[src/rtl/gfx_pkg.sv]
// gfx_pkg: shared definitions for the graphics command scheduler.
//   - command field widths and the 70-bit command layout
//     {opcode, tl_x, tl_y, br_x, br_y, arg, rom_addr} (opcode is the MSB)
//   - screen limits used to reject out-of-range rectangles
//   - FSM state encoding
package gfx_pkg;
  localparam int OP_W  = 1;
  localparam int X_W   = 10;
  localparam int Y_W   = 9;
  localparam int ARG_W = 12;
  localparam int ROM_W = 19;
  localparam int CMD_W = OP_W + 2*X_W + 2*Y_W + ARG_W + ROM_W;  // 70

  // Bit offsets (LSB) of each field inside the packed command word.
  localparam int ROM_LSB = 0;
  localparam int ARG_LSB = ROM_LSB + ROM_W;   // 19
  localparam int BRY_LSB = ARG_LSB + ARG_W;   // 31
  localparam int BRX_LSB = BRY_LSB + Y_W;     // 40
  localparam int TLY_LSB = BRX_LSB + X_W;     // 50
  localparam int TLX_LSB = TLY_LSB + Y_W;     // 59
  localparam int OP_LSB  = TLX_LSB + X_W;     // 69

  localparam int MAX_X = 639;
  localparam int MAX_Y = 479;

  typedef struct packed {
    logic             op;
    logic [X_W-1:0]   tl_x;
    logic [Y_W-1:0]   tl_y;
    logic [X_W-1:0]   br_x;
    logic [Y_W-1:0]   br_y;
    logic [ARG_W-1:0] arg;
    logic [ROM_W-1:0] rom_addr;
  } gfx_cmd_t;

  typedef enum logic [1:0] {
    ST_IDLE = 2'd0,
    ST_RUN  = 2'd1,
    ST_GAP  = 2'd2
  } gfx_state_e;

  // A rectangle is usable only if it is non-inverted and fits on screen.
  function automatic logic cmd_in_bounds(input gfx_cmd_t c);
    return (c.tl_x <= c.br_x) && (c.tl_y <= c.br_y) &&
           (c.br_x <= X_W'(MAX_X)) && (c.br_y <= Y_W'(MAX_Y));
  endfunction
endpackage

[src/rtl/gfx_cmd_fifo.sv]
// gfx_cmd_fifo: synchronous FIFO, DEPTH entries (power of two) of WIDTH bits.
//   clk, rst_n      : clock, async active-low reset (pointers/count only)
//   push, din       : write (ignored when full)
//   pop             : read/discard head (ignored when empty)
//   dout            : head entry, valid while !empty (show-ahead)
//   count           : occupancy 0..DEPTH
//   full, empty     : occupancy flags
module gfx_cmd_fifo #(
  parameter int DEPTH = 4,
  parameter int WIDTH = 70,
  localparam int AW   = $clog2(DEPTH),
  localparam int CW   = AW + 1
) (
  input  logic             clk,
  input  logic             rst_n,
  input  logic             push,
  input  logic [WIDTH-1:0] din,
  input  logic             pop,
  output logic [WIDTH-1:0] dout,
  output logic [CW-1:0]    count,
  output logic             full,
  output logic             empty
);
  logic [WIDTH-1:0] mem_q [DEPTH];
  logic [AW-1:0]    wr_ptr_q, wr_ptr_d, rd_ptr_q, rd_ptr_d;
  logic [CW-1:0]    count_q, count_d;
  logic             do_push, do_pop;

  assign full    = (count_q == CW'(DEPTH));
  assign empty   = (count_q == '0);
  assign do_push = push && !full;
  assign do_pop  = pop && !empty;
  assign dout    = mem_q[rd_ptr_q];
  assign count   = count_q;

  // Pointers are exactly AW bits wide, so they wrap modulo DEPTH for free.
  always_comb begin
    wr_ptr_d = wr_ptr_q + AW'(do_push);
    rd_ptr_d = rd_ptr_q + AW'(do_pop);
    count_d  = count_q + CW'(do_push) - CW'(do_pop);
  end

  always_ff @(posedge clk or negedge rst_n) begin
    if (!rst_n) begin
      wr_ptr_q <= '0;
      rd_ptr_q <= '0;
      count_q  <= '0;
    end else begin
      wr_ptr_q <= wr_ptr_d;
      rd_ptr_q <= rd_ptr_d;
      count_q  <= count_d;
    end
  end

  // Storage needs no reset: an entry is only read after it has been written.
  always_ff @(posedge clk) begin
    if (do_push) mem_q[wr_ptr_q] <= din;
  end
endmodule

[src/rtl/gfx_scheduler.sv]
// gfx_scheduler: two-requester round-robin command queue feeding a
// graphics processor one command at a time.
//   clk, rst_n                  : clock, async active-low reset
//   reqN_valid/reqN_cmd/ready   : requester push ports (N = 0, 1)
//   gp_en, gp_*                 : command presented to the processor
//   gp_finish                   : processor done (level, honoured in RUN)
//   cmd_done / cmd_drop         : one-cycle completion / rejection pulses
//   fifo_count, idle            : status
module gfx_scheduler
  import gfx_pkg::*;
#(
  parameter int DEPTH = 4
) (
  input  logic             clk,
  input  logic             rst_n,
  input  logic             req0_valid,
  input  logic [CMD_W-1:0] req0_cmd,
  output logic             req0_ready,
  input  logic             req1_valid,
  input  logic [CMD_W-1:0] req1_cmd,
  output logic             req1_ready,
  output logic             gp_en,
  output logic             gp_opcode,
  output logic [X_W-1:0]   gp_tl_x,
  output logic [Y_W-1:0]   gp_tl_y,
  output logic [X_W-1:0]   gp_br_x,
  output logic [Y_W-1:0]   gp_br_y,
  output logic [ARG_W-1:0] gp_arg,
  output logic [ROM_W-1:0] gp_rom_addr,
  input  logic             gp_finish,
  output logic             cmd_done,
  output logic             cmd_drop,
  output logic [4:0]       fifo_count,
  output logic             idle
);
  localparam int CW = $clog2(DEPTH) + 1;

  logic [CMD_W-1:0] push_cmd, head_raw;
  logic [CW-1:0]    cnt;
  logic             full, empty, push, pop, grant1;
  gfx_cmd_t         head;
  gfx_state_e       state_q, state_d;
  gfx_cmd_t         gp_q, gp_d;
  logic             rr1_q, rr1_d;    // 1: requester 1 wins a tie next
  logic             drop_q, drop_d;

  gfx_cmd_fifo #(.DEPTH(DEPTH), .WIDTH(CMD_W)) u_fifo (
    .clk   (clk),
    .rst_n (rst_n),
    .push  (push),
    .din   (push_cmd),
    .pop   (pop),
    .dout  (head_raw),
    .count (cnt),
    .full  (full),
    .empty (empty)
  );

  assign head = gfx_cmd_t'(head_raw);

  // Push arbitration. Readiness depends on full only, not on a same-cycle
  // pop, so ready never has a combinational path from the FSM.
  always_comb begin
    grant1     = req1_valid && (!req0_valid || rr1_q);
    req0_ready = !full && req0_valid && !grant1;
    req1_ready = !full && req1_valid && grant1;
    push       = req0_ready || req1_ready;
    push_cmd   = grant1 ? req1_cmd : req0_cmd;
    rr1_d      = push ? !grant1 : rr1_q;
  end

  always_comb begin
    state_d = state_q;
    gp_d    = gp_q;
    drop_d  = 1'b0;
    pop     = 1'b0;
    case (state_q)
      ST_IDLE: begin
        if (!empty) begin
          pop = 1'b1;
          if (cmd_in_bounds(head)) begin
            gp_d    = head;
            state_d = ST_RUN;
          end else begin
            drop_d = 1'b1;
          end
        end
      end
      ST_RUN:  if (gp_finish) state_d = ST_GAP;
      ST_GAP:  state_d = ST_IDLE;
      default: state_d = ST_IDLE;
    endcase
  end

  always_ff @(posedge clk or negedge rst_n) begin
    if (!rst_n) begin
      state_q <= ST_IDLE;
      gp_q    <= '0;
      rr1_q   <= 1'b0;
      drop_q  <= 1'b0;
    end else begin
      state_q <= state_d;
      gp_q    <= gp_d;
      rr1_q   <= rr1_d;
      drop_q  <= drop_d;
    end
  end

  // Status decoded straight from the state flop so reset clears gp_en at once.
  assign gp_en       = (state_q == ST_RUN);
  assign cmd_done    = (state_q == ST_GAP);
  assign cmd_drop    = drop_q;
  assign idle        = (state_q == ST_IDLE) && empty;
  assign fifo_count  = 5'(cnt);
  assign gp_opcode   = gp_q.op;
  assign gp_tl_x     = gp_q.tl_x;
  assign gp_tl_y     = gp_q.tl_y;
  assign gp_br_x     = gp_q.br_x;
  assign gp_br_y     = gp_q.br_y;
  assign gp_arg      = gp_q.arg;
  assign gp_rom_addr = gp_q.rom_addr;
endmodule

[config.mk]
export PLATFORM = asap7
export DESIGN_NAME = gfx_scheduler
export DESIGN_NICKNAME = d
export VERILOG_FILES = /design/src/rtl/gfx_pkg.sv /design/src/rtl/gfx_cmd_fifo.sv /design/src/rtl/gfx_scheduler.sv
export SDC_FILE = /design/constraint.sdc
export NUM_CORES = 1
export LEC_CHECK = 0
export BUFFER_PORTS_ARGS = -buffer_cell BUFx2_ASAP7_75t_R
export CORE_MARGIN = 1
export CORE_UTILIZATION = 40
export CORNER = BC
export CTS_BUF_LIST = BUFx16f_ASAP7_75t_R
export CTS_CLUSTER_DIAMETER = 15
export CTS_CLUSTER_SIZE = 12
export DETAILED_ROUTE_END_ITERATION = 8
export HOLD_SLACK_MARGIN = 15.0
export PLACE_DENSITY = 0.66
export SYNTH_ARGS = -nofsm -noshare
export SYNTH_HDL_FRONTEND = slang
export SYNTH_HIERARCHICAL = 1
export SYNTH_MINIMUM_KEEP_SIZE = 0
export SYNTH_SLANG_ARGS = --single-unit
[constraint.sdc]
# times in ps, capacitances in fF
create_clock -name clk -period 339 [get_ports clk]
set_clock_uncertainty 20 [all_clocks]
set_input_delay 67.8 -clock clk [delete_from_list [all_inputs] [get_ports clk]]
set_output_delay 67.8 -clock clk [all_outputs]
set_load 0.5 [all_outputs]
* Word level (Yosys, flattened, before mapping)
Memories as Yosys holds them, arrays and structs flattened. Index checks and enable logic that the tools add are counted.
Word-level totals: flip-flop bits (word level) 81, memories 1, word-level logic and storage cells 62, latch bits 0, bits in read-only memories 0, bits in writable memories 280
Operators by class: bitwise gates (word level) 1, divide/modulo/power cells 0, multiplexer cells 12, $lt $le $gt $ge 4, shifts and indexed selects 0, equality and inequality tests 6, $add $sub $neg 4, multipliers 0, reduce and logical (&&, ||, !) cells 21
Memory list:
- u_fifo.mem_q | words 4, width 70, rd ports 1, clocked after memory_dff 0, wr ports 1, RTL line gfx_cmd_fifo.sv:24 | logic [WIDTH-1:0] mem_q [DEPTH];
Operators with widths (number):
- 70-bit 2-to-1 mux | 1
- 1-bit logical AND | 11
- 10-bit less-or-equal comparator | 1
- 10-bit less-or-equal comparator, second input constant | 1
- 9-bit less-or-equal comparator | 1
- 9-bit less-or-equal comparator, second input constant | 1
- 1-bit 2-to-1 mux | 7
- 2-bit 2-to-1 mux | 3
- 3-bit AND reduction | 2
- 2-bit by 1-bit adder with 2-bit output | 2
- 1-bit zero test | 4
- 2-bit != test, second input constant | 2
- 2-bit one-hot mux with 2 select lines | 1
- 3-bit by 1-bit adder with 3-bit output | 1
- 3-bit equality test, second input constant | 1
- 3-bit zero test | 1
- 3-bit by 1-bit subtractor with 3-bit output | 1
- 2-bit by 1-bit equality test with 1-bit output, second input constant | 1
- 2-bit equality test, second input constant | 1
- 2-bit zero test | 1
- 1-bit logical OR | 2
- 2-bit by 1-bit != test with 1-bit output, second input constant | 1
- 1-bit inverter | 1

* Longest topological paths before layout
Gate-level depths: netlist (run 1).
depth in word-level cells 9, mapped depth 15, mapped depth without buffers 10

* Cells and area by module
The synthesis (run 1) kept the hierarchy.
Modules (own cells, without submodules):
- gfx_cmd_fifo | times used 1, sequential area each 84.302 µm², cells an instance 1497, area each 189.278 µm²
- gfx_scheduler | times used 1, sequential area each 28.052 µm², cells an instance 523, area each 67.389 µm²

* Worst setup path before layout (run 1)
Ideal clock, no wire load.
path type reg-to-reg, from reg u_fifo.rd_ptr_q[1], to reg gp_q (netlist bit gp_arg[0]), cell stages (with the launch flop) 16, path buffers 5, slack -44.2 ps, period minus slack after synthesis 383.2 ps, setup time 5.7 ps, required time 313.3 ps, data arrival time 357.5 ps, cell sequence DFFASRHQNx1 > BUFx3 > BUFx2 > BUFx2 > NOR2x1 > AO21x1 > AO21x1 > XNOR2x1 > OA211x2 > AND2x2 > OR4x1 > OR2x2 > OR5x1 > BUFx6f > BUFx6f > AO32x1
RTL lines:
- from (decl) | RTL line gfx_cmd_fifo.sv:25 | logic [AW-1:0] wr_ptr_q, wr_ptr_d, rd_ptr_q, rd_ptr_d;
- from (signal assigned) | RTL line gfx_cmd_fifo.sv:50 | rd_ptr_q <= rd_ptr_d;
- to (signal assigned) | RTL line gfx_scheduler.sv:103 | gp_q <= gp_d;
- to (decl) | RTL line gfx_scheduler.sv:43 | gfx_cmd_t gp_q, gp_d;

==> flow_metrics.env, run 1 <==
export IMPL_dp_hpwl_um=4297
export IMPL_drv_cap=0
export IMPL_outcome="complete, but fails checks"
export IMPL_place_area_um2=279.0
export IMPL_crit_buf_inv=3
export IMPL_cpMostUsedCell="OA211x2"
export IMPL_clkLatencyLatePin_ps=60
export IMPL_boundaryPins=226
export IMPL_layout_min_cycle_time_ps=374.3
export IMPL_finalHoldViolations=0
export IMPL_synth_top_area_cell="DFFHQNx1"
export IMPL_setup_viol=72
export IMPL_synth_seq_cells=361
export IMPL_via_per_inst=7.245
export IMPL_cts_num_sinks=361
export IMPL_multiInputGateArea_um2=118.6
export IMPL_crit_path_top_delay_cell="DFFASRHQNx1"
export IMPL_synth_seq_area_share_pct=43.77
export IMPL_cts_root_buf="BUFx16f"
export IMPL_num_rows=93
export IMPL_route_detailed_drc=0
export IMPL_worst_slack_ps=-35.30
export IMPL_drt_iter0_drc=430
export IMPL_stdcell_area_um2=296.9
export IMPL_crit_chain="BUFx5, BUFx4f, OA211x2, AO21x2, XNOR2x1, OA211x2, AND2x2, OR4x1, OR2x2, OR5x1, BUFx6f, AO32x1"
export IMPL_ys_types=43
export IMPL_dieWidth_um=27.33
export IMPL_port_buffers=223
export IMPL_timing_fmax_ghz=2.672
export IMPL_worstPathRequired_ps=370
export IMPL_ys_flop_type="DFFHQNx1"
export IMPL_synth_top_cell_area_share_pct=31.81
export IMPL_clock_path_buffers=3
export IMPL_async_flop_share_pct=22.44
export IMPL_final_max_slew_violation_count=0
export IMPL_whs_ps=17.77
export IMPL_h_tree_depth=2
export IMPL_cts_tree="built"
export IMPL_drt_wl_total_um=6285
export IMPL_grt_max_degree=65
export IMPL_syn_inst=2020
export IMPL_cp_start_kind="register"
export IMPL_synth_avg_cell_area_um2=0.1271
export IMPL_gp_congestion=0.5736
export IMPL_clk_pin_slew_ps=9
export IMPL_period_share_pct=110.4
export IMPL_grt_total_usage_pct=9.867
export IMPL_worst_path_max_fanout=19
export IMPL_grt_overflow_total=0
export IMPL_grt_pass1_vias=17331
export IMPL_hold_path_class="register to register"
export IMPL_rsz0062_at_grt="yes"
export IMPL_nNetsFinal=2466
export IMPL_max_slew_margin_pct=38.31
export IMPL_synth_commonest_cells="433 x AO21x1, 280 x DFFHQNx1, 247 x INVx1"
export IMPL_dieArea_um2=747.0
export IMPL_violations="setup timing"
export IMPL_fill_cells=3113
export IMPL_critPathKind="register to register"
export IMPL_pre_cts_ws_ps=-28.43
export IMPL_core_um2=634.6
export IMPL_final_core_util_pct=46.79
export IMPL_arrival_ps=405
export IMPL_route_vias_total=18634
export IMPL_start_util_pct=40.45
export IMPL_tightestPinTransition_ps=197.4
export IMPL_area_delta_synth_final_pct=15.67
export IMPL_post_synth_top_count_cell="AO21x1"
export IMPL_crit_path_end_kind="register"
export IMPL_grt_pass1_wl_um=9290
export IMPL_synth_warnings=33
export IMPL_synthTopCellsByArea="DFFHQNx1 32%, AO21x1 15%, DFFASRHQNx1 12%, NOR2x1 7.3%, AND2x2 5.1%"
export IMPL_crit_family="compound AO/OA/AOI/OAI gates"
export IMPL_wl_per_cell_um=2.444
export IMPL_regArea_um2=112.4
export IMPL_drive_gt1_share_pct=31.12
export IMPL_postRouteAntennaNets=0
export IMPL_dr_pass1_iters=4
export IMPL_die_y_um=27.33
export IMPL_slowest_delay_ps=45
export IMPL_cts_buffers=36
export IMPL_synth_area_um2=256.7
export IMPL_diodes=0
## registers in the layout, indices dropped and copies added (netlist names)
register / cells
u_fifo/rd_ptr_q: 2
gp_tl_x: 10
gp_arg: 12
u_fifo/wr_ptr_q: 2
state_q: 2
gp_tl_y: 9
gp_br_y: 9
gp_rom_addr: 19
gp_br_x: 10
u_fifo/count: 3
rr1_q: 1
gp_opcode: 1
u_fifo/mem_q: 280
cmd_drop: 1
## layout by cell type (no fill, tap or decap), types with 6 or more instances in the layout
| master | instances |
|---|---|
| AO21x1 | 421 |
| OR3x1 | 7 |
| BUFx16f | 38 |
| OR2x2 | 7 |
| NOR2x1 | 213 |
| AND2x2 | 148 |
| BUFx12f | 14 |
| OAI22x1 | 30 |
| XNOR2x2 | 6 |
| BUFx2 | 225 |
| TIEHIx1 | 81 |
| AO32x1 | 39 |
| BUFx3 | 62 |
| AND3x1 | 75 |
| OA211x2 | 79 |
| INVx1 | 263 |
| OA21x2 | 10 |
| BUFx6f | 33 |
| DFFASRHQNx1 | 81 |
| NAND2x1 | 103 |
| DFFHQNx1 | 280 |
| AO21x2 | 72 |
| XOR2x2 | 7 |
## per-stage QoR
step	cells	setup TNS, ps
2_1_floorplan	2100	-1207
3_3_place_gp	2499	-1646
3_5_place_dp	2499	-1699
4_1_cts	2565	-1787
5_1_grt	2572	-2574
6_report	2572	-2207
## worst paths after layout
kind	cells after the start	endpoint	slack [ps]	from
min in group asynchronous	1	gp_arg[10]	19	rst_n
max	12	gp_arg[1]	-35	u_fifo/rd_ptr_q[1]
min	1	gp_br_x[0]	18	gp_br_x[0]
max in group asynchronous	2	u_fifo/wr_ptr_q[1]	203	rst_n
max reg2reg	12	gp_arg[1]	-35	u_fifo/rd_ptr_q[1]
min reg2reg	1	gp_br_x[0]	18	gp_br_x[0]
## cell type report
type / count / area share, %
Sequential cell: 361 / 37.84
Clock buffer: 38 / 4.105
Multi-Input combinational cell: 1251 / 39.94
Clock inverter: 19 / 0.4272
Inverter: 248 / 3.664
Tap cell: 233 / 2.288
Timing Repair Buffer: 339 / 10.51
Tie cell: 83 / 1.223
## layer usage
| layer | GRT usage, % | vias up | routed length, um |
|---|---|---|---|
| M1 | - | 7154 | - |
| M2 | 23.68 | 10185 | 2469 |
| M3 | 19.94 | 1123 | 2996 |
| M4 | 2.516 | 172 | 638 |
| M5 | 1.937 | 0 | 181 |
| M6 | 0 | 0 | 0 |
| M7 | 0 | - | 0 |
## cell families (layout without fill, tap and decap cells)
family                   after synthesis  count (layout)  share of synthesized area, %
other                                  3              83                       0.05112
AO/OA/AOI/OAI                        664             664                         25.35
flip-flops                           361             361                         43.77
AND/OR/NAND/NOR                      568             569                         19.51
buffers and inverters                406             644                         10.19
adder cells (fa/ha/maj)                3               3                        0.1818
XOR/XNOR                              15              15                        0.9486
## what timing repair did
item / 4_1_cts / 5_1_grt
endpoints found under the hold margin: 2 / 0
hold buffers: 2 / 0
setup endpoints to repair: 72 / 72
setup buffers: 5 / 1
cloned: 2 / 6
pin swaps: 0 / 4
resized for setup: 36 / 22
Power of run 1 is left out: the tool's default activity adds up to more than one toggle a clock period on the data nets, which glitch-free logic cannot reach.
==> run 2, diff against run 1 <==
--- a/config.mk
+++ b/config.mk
@@ -5,7 +5,6 @@
 export SDC_FILE = /design/constraint.sdc
 export NUM_CORES = 1
 export LEC_CHECK = 0
-export BUFFER_PORTS_ARGS = -buffer_cell BUFx2_ASAP7_75t_R
 export CORE_MARGIN = 1
 export CORE_UTILIZATION = 40
 export CORNER = BC
@@ -13,8 +12,9 @@
 export CTS_CLUSTER_DIAMETER = 15
 export CTS_CLUSTER_SIZE = 12
 export DETAILED_ROUTE_END_ITERATION = 8
+export DONT_BUFFER_PORTS = 1
 export HOLD_SLACK_MARGIN = 15.0
-export PLACE_DENSITY = 0.66
+export PLACE_DENSITY = 0.63
 export SYNTH_ARGS = -nofsm -noshare
 export SYNTH_HDL_FRONTEND = slang
 export SYNTH_HIERARCHICAL = 1
==> flow_metrics.env, run 2 (synthesis gave the netlist of run 1 again) <==
export IMPL_arrival_ps=401
export IMPL_timing_fmax_ghz=2.645
export IMPL_stdcell_area_um2=288.8
export IMPL_critPathKind="register to register"
export IMPL_diodes=0
export IMPL_max_flop_register="u_fifo/mem_q"
export IMPL_cts_buffers=36
export IMPL_whs_ps=17.90
export IMPL_gp_congestion=0.5762
export IMPL_dieWidth_um=27.33
export IMPL_boundaryPins=226
export IMPL_max_slew_margin_pct=36.43
export IMPL_hold_path_class="register to register"
export IMPL_layout_min_cycle_time_ps=378.0
export IMPL_rsz0062_at_grt="yes"
export IMPL_route_vias_total=18420
export IMPL_worstHoldStart="gp_br_y[6]"
export IMPL_crit_path_top_delay_cell="DFFASRHQNx1"
export IMPL_violations="setup timing"
export IMPL_cts_num_sinks=361
export IMPL_regArea_um2=112.4
export IMPL_rr_endpoint="gp_rom_addr[15]"
export IMPL_port_buffers=0
export IMPL_largest_reg_flops=280
export IMPL_num_rows=93
export IMPL_grt_max_degree=72
export IMPL_multiInputGateArea_um2=118.4
export IMPL_final_max_slew_violation_count=0
export IMPL_clk_pin_slew_ps=10
export IMPL_final_cell_mix="423 x AO21x1, 280 x DFFHQNx1, 269 x INVx1"
export IMPL_reg2reg_depth=16
export IMPL_grt_pass1_wl_um=9545
export IMPL_dr_pass1_iters=4
export IMPL_final_common_cell="AO21x1"
export IMPL_crit_chain="BUFx6f, BUFx12f, BUFx4f, NAND2x1, OA211x2, AO21x1, XOR2x2, AO221x2, OR4x1, BUFx3, NOR3x1, AO21x1, AND3x4, BUFx12f, BUFx12f, AO32x1"
export IMPL_grt_pass1_vias=16759
export IMPL_outcome="complete, but fails checks"
export IMPL_drt_wl_total_um=6518
export IMPL_via_per_inst=7.488
export IMPL_nNetsFinal=2348
export IMPL_cp_num_cells=16
export IMPL_dp_hpwl_um=4335
export IMPL_postRouteAntennaNets=0
export IMPL_area_delta_synth_final_pct=12.54
export IMPL_drv_cap=0
export IMPL_worstPathRequired_ps=362
export IMPL_fill_cells=3149
export IMPL_route_detailed_drc=0
export IMPL_worst_path_max_fanout=9
export IMPL_cp_start_kind="register"
export IMPL_clock_path_buffers=3
export IMPL_core_um2=634.6
export IMPL_grt_total_usage_pct=10.31
export IMPL_h_tree_depth=2
export IMPL_clkLatencyLatePin_ps=61
export IMPL_slowest_delay_ps=42
export IMPL_tightestPinTransition_ps=203.4
export IMPL_dieArea_um2=747.0
export IMPL_crit_buf_inv=6
export IMPL_hold_end="gp_br_y[6]"
export IMPL_crit_path_end_kind="register"
export IMPL_drt_iter0_drc=432
export IMPL_crit_family="compound AO/OA/AOI/OAI gates"
export IMPL_grt_overflow_total=0
export IMPL_place_area_um2=264.4
export IMPL_worst_slack_ps=-39.04
export IMPL_drive_gt1_share_pct=27.39
export IMPL_start_util_pct=40.45
export IMPL_r2r_start="u_fifo/rd_ptr_q[1]"
export IMPL_period_share_pct=111.5
export IMPL_wl_per_cell_um=2.650
export IMPL_cts_tree="built"
export IMPL_cts_root_buf="BUFx16f"
export IMPL_whs_path_depth=1
export IMPL_die_y_um=27.33
export IMPL_setup_viol=72
export IMPL_rrSetupSlack_ps=-39
export IMPL_cpMostUsedCell="BUFx12f"
export IMPL_finalHoldViolations=0
[run 2: cell types whose count changed in the layout (fill, tap and decap cells not counted), moves of 4 or more]
cell | before | now
BUFx2 | 225 | 75
BUFx3 | 62 | 88
BUFx6f | 33 | 39
INVx1 | 263 | 269
BUFx4f | 3 | 8
BUFx12f | 14 | 10
[run 2: repair_timing]
item | 4_1_cts | 5_1_grt
setup buffers | 13 | 7
hold endpoints to repair | 216 | 0
hold buffers | 76 | 0
gates cloned | 7 | 0
pin swaps | 27 | 9
setup endpoints to repair | 72 | 76
[run 2: worst max path at each step]
stage                            start              end  slack [ps]
finish              u_fifo/rd_ptr_q[1]  gp_rom_addr[15]         -39
global route        u_fifo/rd_ptr_q[1]  gp_rom_addr[15]         -45
CTS                 u_fifo/rd_ptr_q[1]   gp_rom_addr[8]         -36
detailed placement  u_fifo/rd_ptr_q[1]   gp_rom_addr[8]         -32
global placement    u_fifo/rd_ptr_q[1]        gp_arg[4]         -28
floorplan           u_fifo/rd_ptr_q[1]        gp_arg[0]         -18
[run 2: layer usage]
metal / vias to the layer above / wire length, um / GRT usage, %
M1: 6921 / - / -
M2: 10049 / 2440 / 23.80
M3: 1256 / 3132 / 20.84
M4: 194 / 748 / 3.537
M5: 0 / 197 / 2.127
M6: 0 / 0 / 0
M7: - / 0 / 0
[run 2: metrics by stage]
step / instances / util, % / setup TNS (ps) / setup WS [ps]
after floorplan: 2100 / - / -1207 / -18.10
after global placement: 2294 / 41.66 / -1659 / -28.40
after detailed placement: 2294 / 41.66 / -1928 / -32.36
after CTS: 2453 / 45.40 / -2189 / -36.18
after global routing: 2460 / 45.52 / -2791 / -44.60
final: 2460 / 45.52 / -2411 / -39.04
[run 2: final cells by class]
type	count	area share, %
Clock buffer	38	4.220
Clock inverter	25	0.5300
Inverter	248	3.766
Multi-Input combinational cell	1250	41.01
Sequential cell	361	38.90
Tap cell	233	2.352
Tie cell	83	1.257
Timing Repair Buffer	222	7.970
Power of run 2 is left out for the same reason.
==> run 3, diff against run 2 <==
--- a/config.mk
+++ b/config.mk
@@ -6,7 +6,7 @@
 export NUM_CORES = 1
 export LEC_CHECK = 0
 export CORE_MARGIN = 1
-export CORE_UTILIZATION = 40
+export CORE_UTILIZATION = 57
 export CORNER = BC
 export CTS_BUF_LIST = BUFx16f_ASAP7_75t_R
 export CTS_CLUSTER_DIAMETER = 15
@@ -14,7 +14,8 @@
 export DETAILED_ROUTE_END_ITERATION = 8
 export DONT_BUFFER_PORTS = 1
 export HOLD_SLACK_MARGIN = 15.0
-export PLACE_DENSITY = 0.63
+export PLACE_DENSITY = 0.82
+export SKIP_CTS_REPAIR_TIMING = 1
 export SYNTH_ARGS = -nofsm -noshare
 export SYNTH_HDL_FRONTEND = slang
 export SYNTH_HIERARCHICAL = 1
==> flow_metrics.env, run 3 (synthesis gave the netlist of run 1 again) <==
export IMPL_cts_buffers=36
export IMPL_top_usage_layer="M2"
export IMPL_route_vias_total=17876
export IMPL_core_um2=445.8
export IMPL_dr_pass1_iters=4
export IMPL_grt_pass1_wl_um=8507
export IMPL_worst_path_max_fanout=27
export IMPL_die_y_um=23.22
export IMPL_port_buffers=0
export IMPL_postRouteAntennaNets=0
export IMPL_finalHoldViolations=0
export IMPL_nNetsFinal=2285
export IMPL_clk_pin_slew_ps=9
export IMPL_dp_hpwl_um=3704
export IMPL_drt_iter0_drc=355
export IMPL_start_util_pct=57.57
export IMPL_cp_start_kind="register"
export IMPL_h_tree_depth=2
export IMPL_crit_path_end_kind="register"
export IMPL_via_per_inst=7.708
export IMPL_dieArea_um2=539.2
export IMPL_cts_num_sinks=361
export IMPL_outcome="complete, but fails checks"
export IMPL_route_detailed_drc=0
export IMPL_grt_total_usage_pct=12.26
export IMPL_rrSetupSlack_ps=-38
export IMPL_drv_cap=0
export IMPL_drive_gt1_share_pct=25.10
export IMPL_largest_reg_flops=280
export IMPL_tightestPinTransition_ps=279.6
export IMPL_grt_max_degree=115
export IMPL_period_share_pct=111.2
export IMPL_area_delta_synth_final_pct=8.890
export IMPL_diodes=0
export IMPL_drt_wl_total_um=5685
export IMPL_worstPathRequired_ps=371
export IMPL_timing_fmax_ghz=2.653
export IMPL_violations="setup timing"
export IMPL_clock_path_buffers=3
export IMPL_final_core_util_pct=62.69
export IMPL_gp_congestion=0.5716
export IMPL_cts_tree="built"
export IMPL_grt_overflow_total=0
export IMPL_clkLatencyLatePin_ps=60
export IMPL_critPathKind="register to register"
export IMPL_gr_usage_m3_pct=25.72
export IMPL_grt_pass1_vias=16557
export IMPL_boundaryPins=226
export IMPL_rsz0062_at_grt="yes"
export IMPL_dieWidth_um=23.22
export IMPL_setup_viol=72
export IMPL_wl_per_cell_um=2.451
export IMPL_layout_min_cycle_time_ps=376.9
export IMPL_num_rows=78
export IMPL_max_slew_margin_pct=12.62
export IMPL_hold_path_class="primary input to register"
export IMPL_final_max_slew_violation_count=0
export IMPL_worst_slack_ps=-37.94
export IMPL_arrival_ps=408
export IMPL_max_flop_register="u_fifo/mem_q"
export IMPL_cts_root_buf="BUFx16f"
export IMPL_use_m2_pct=27.54
export IMPL_final_cell_mix="427 x AO21x1, 280 x DFFHQNx1, 267 x INVx1"
export IMPL_grtUsagem4_pct=4.093
export IMPL_final_common_cell="AO21x1"
run 3: metrics by stage:
stage / TNS (ps) / instance area, um2 / cells / setup WS, ps / hold WS (ps)
2_1_floorplan: -1207 / 262.0 / 2100 / -18.10 / 16.24
3_3_place_gp: -1436 / 260.4 / 2193 / -25.02 / 17.36
3_5_place_dp: -1669 / 260.4 / 2193 / -28.23 / 17.81
4_1_cts: -1961 / 273.6 / 2255 / -31.16 / -29.93
5_1_grt: -2678 / 279.5 / 2319 / -44.84 / 15.03
6_report: -2206 / 279.5 / 2319 / -37.94 / 15.45
run 3: cell type report:
type,instances,area (um2)
Clock inverter,25,1.400
Fill cell,2137,166.3
Inverter,248,10.89
Tie cell,83,3.630
Timing Repair Buffer,159,16.52
Tap cell,156,4.549
Clock buffer,37,11.87
Sequential cell,361,112.4
Multi-Input combinational cell,1250,118.3
run 3: per-layer routing:
metal | part of all wire (%) | vias to the layer above | wire length [um]
M3 | 50 | 1301 | 2826
M5 | 3.3 | 0 | 185
M4 | 13 | 199 | 728
M1 | - | 6794 | -
M7 | 0 | - | 0
M2 | 34 | 9582 | 1945
M6 | 0 | 0 | 0
run 3: final timing paths:
kind,from,endpoint,depth (start not counted)
max,u_fifo/rd_ptr_q[1],gp_rom_addr[16],13
min,req0_cmd[52],u_fifo/mem_q[2][52],2
max reg2reg,u_fifo/rd_ptr_q[1],gp_rom_addr[16],13
min reg2reg,gp_br_y[4],gp_br_y[4],1
max in group asynchronous,rst_n,gp_rom_addr[16],3
min in group asynchronous,rst_n,gp_tl_y[7],3
run 3: worst max-delay path, cell delays in order, from the launching register on:
cell and delay [ps]:
DFFASRHQNx1 50, BUFx6f 22, BUFx6f 19, NAND2x1 6, OA211x2 25, AO21x2 22, XNOR2x1 16, OA211x2 26
AND2x2 16, OR4x1 28, OR2x2 21, OR5x1 31, BUFx6f 21, AO32x1 30
Power of run 3 is left out for the same reason.
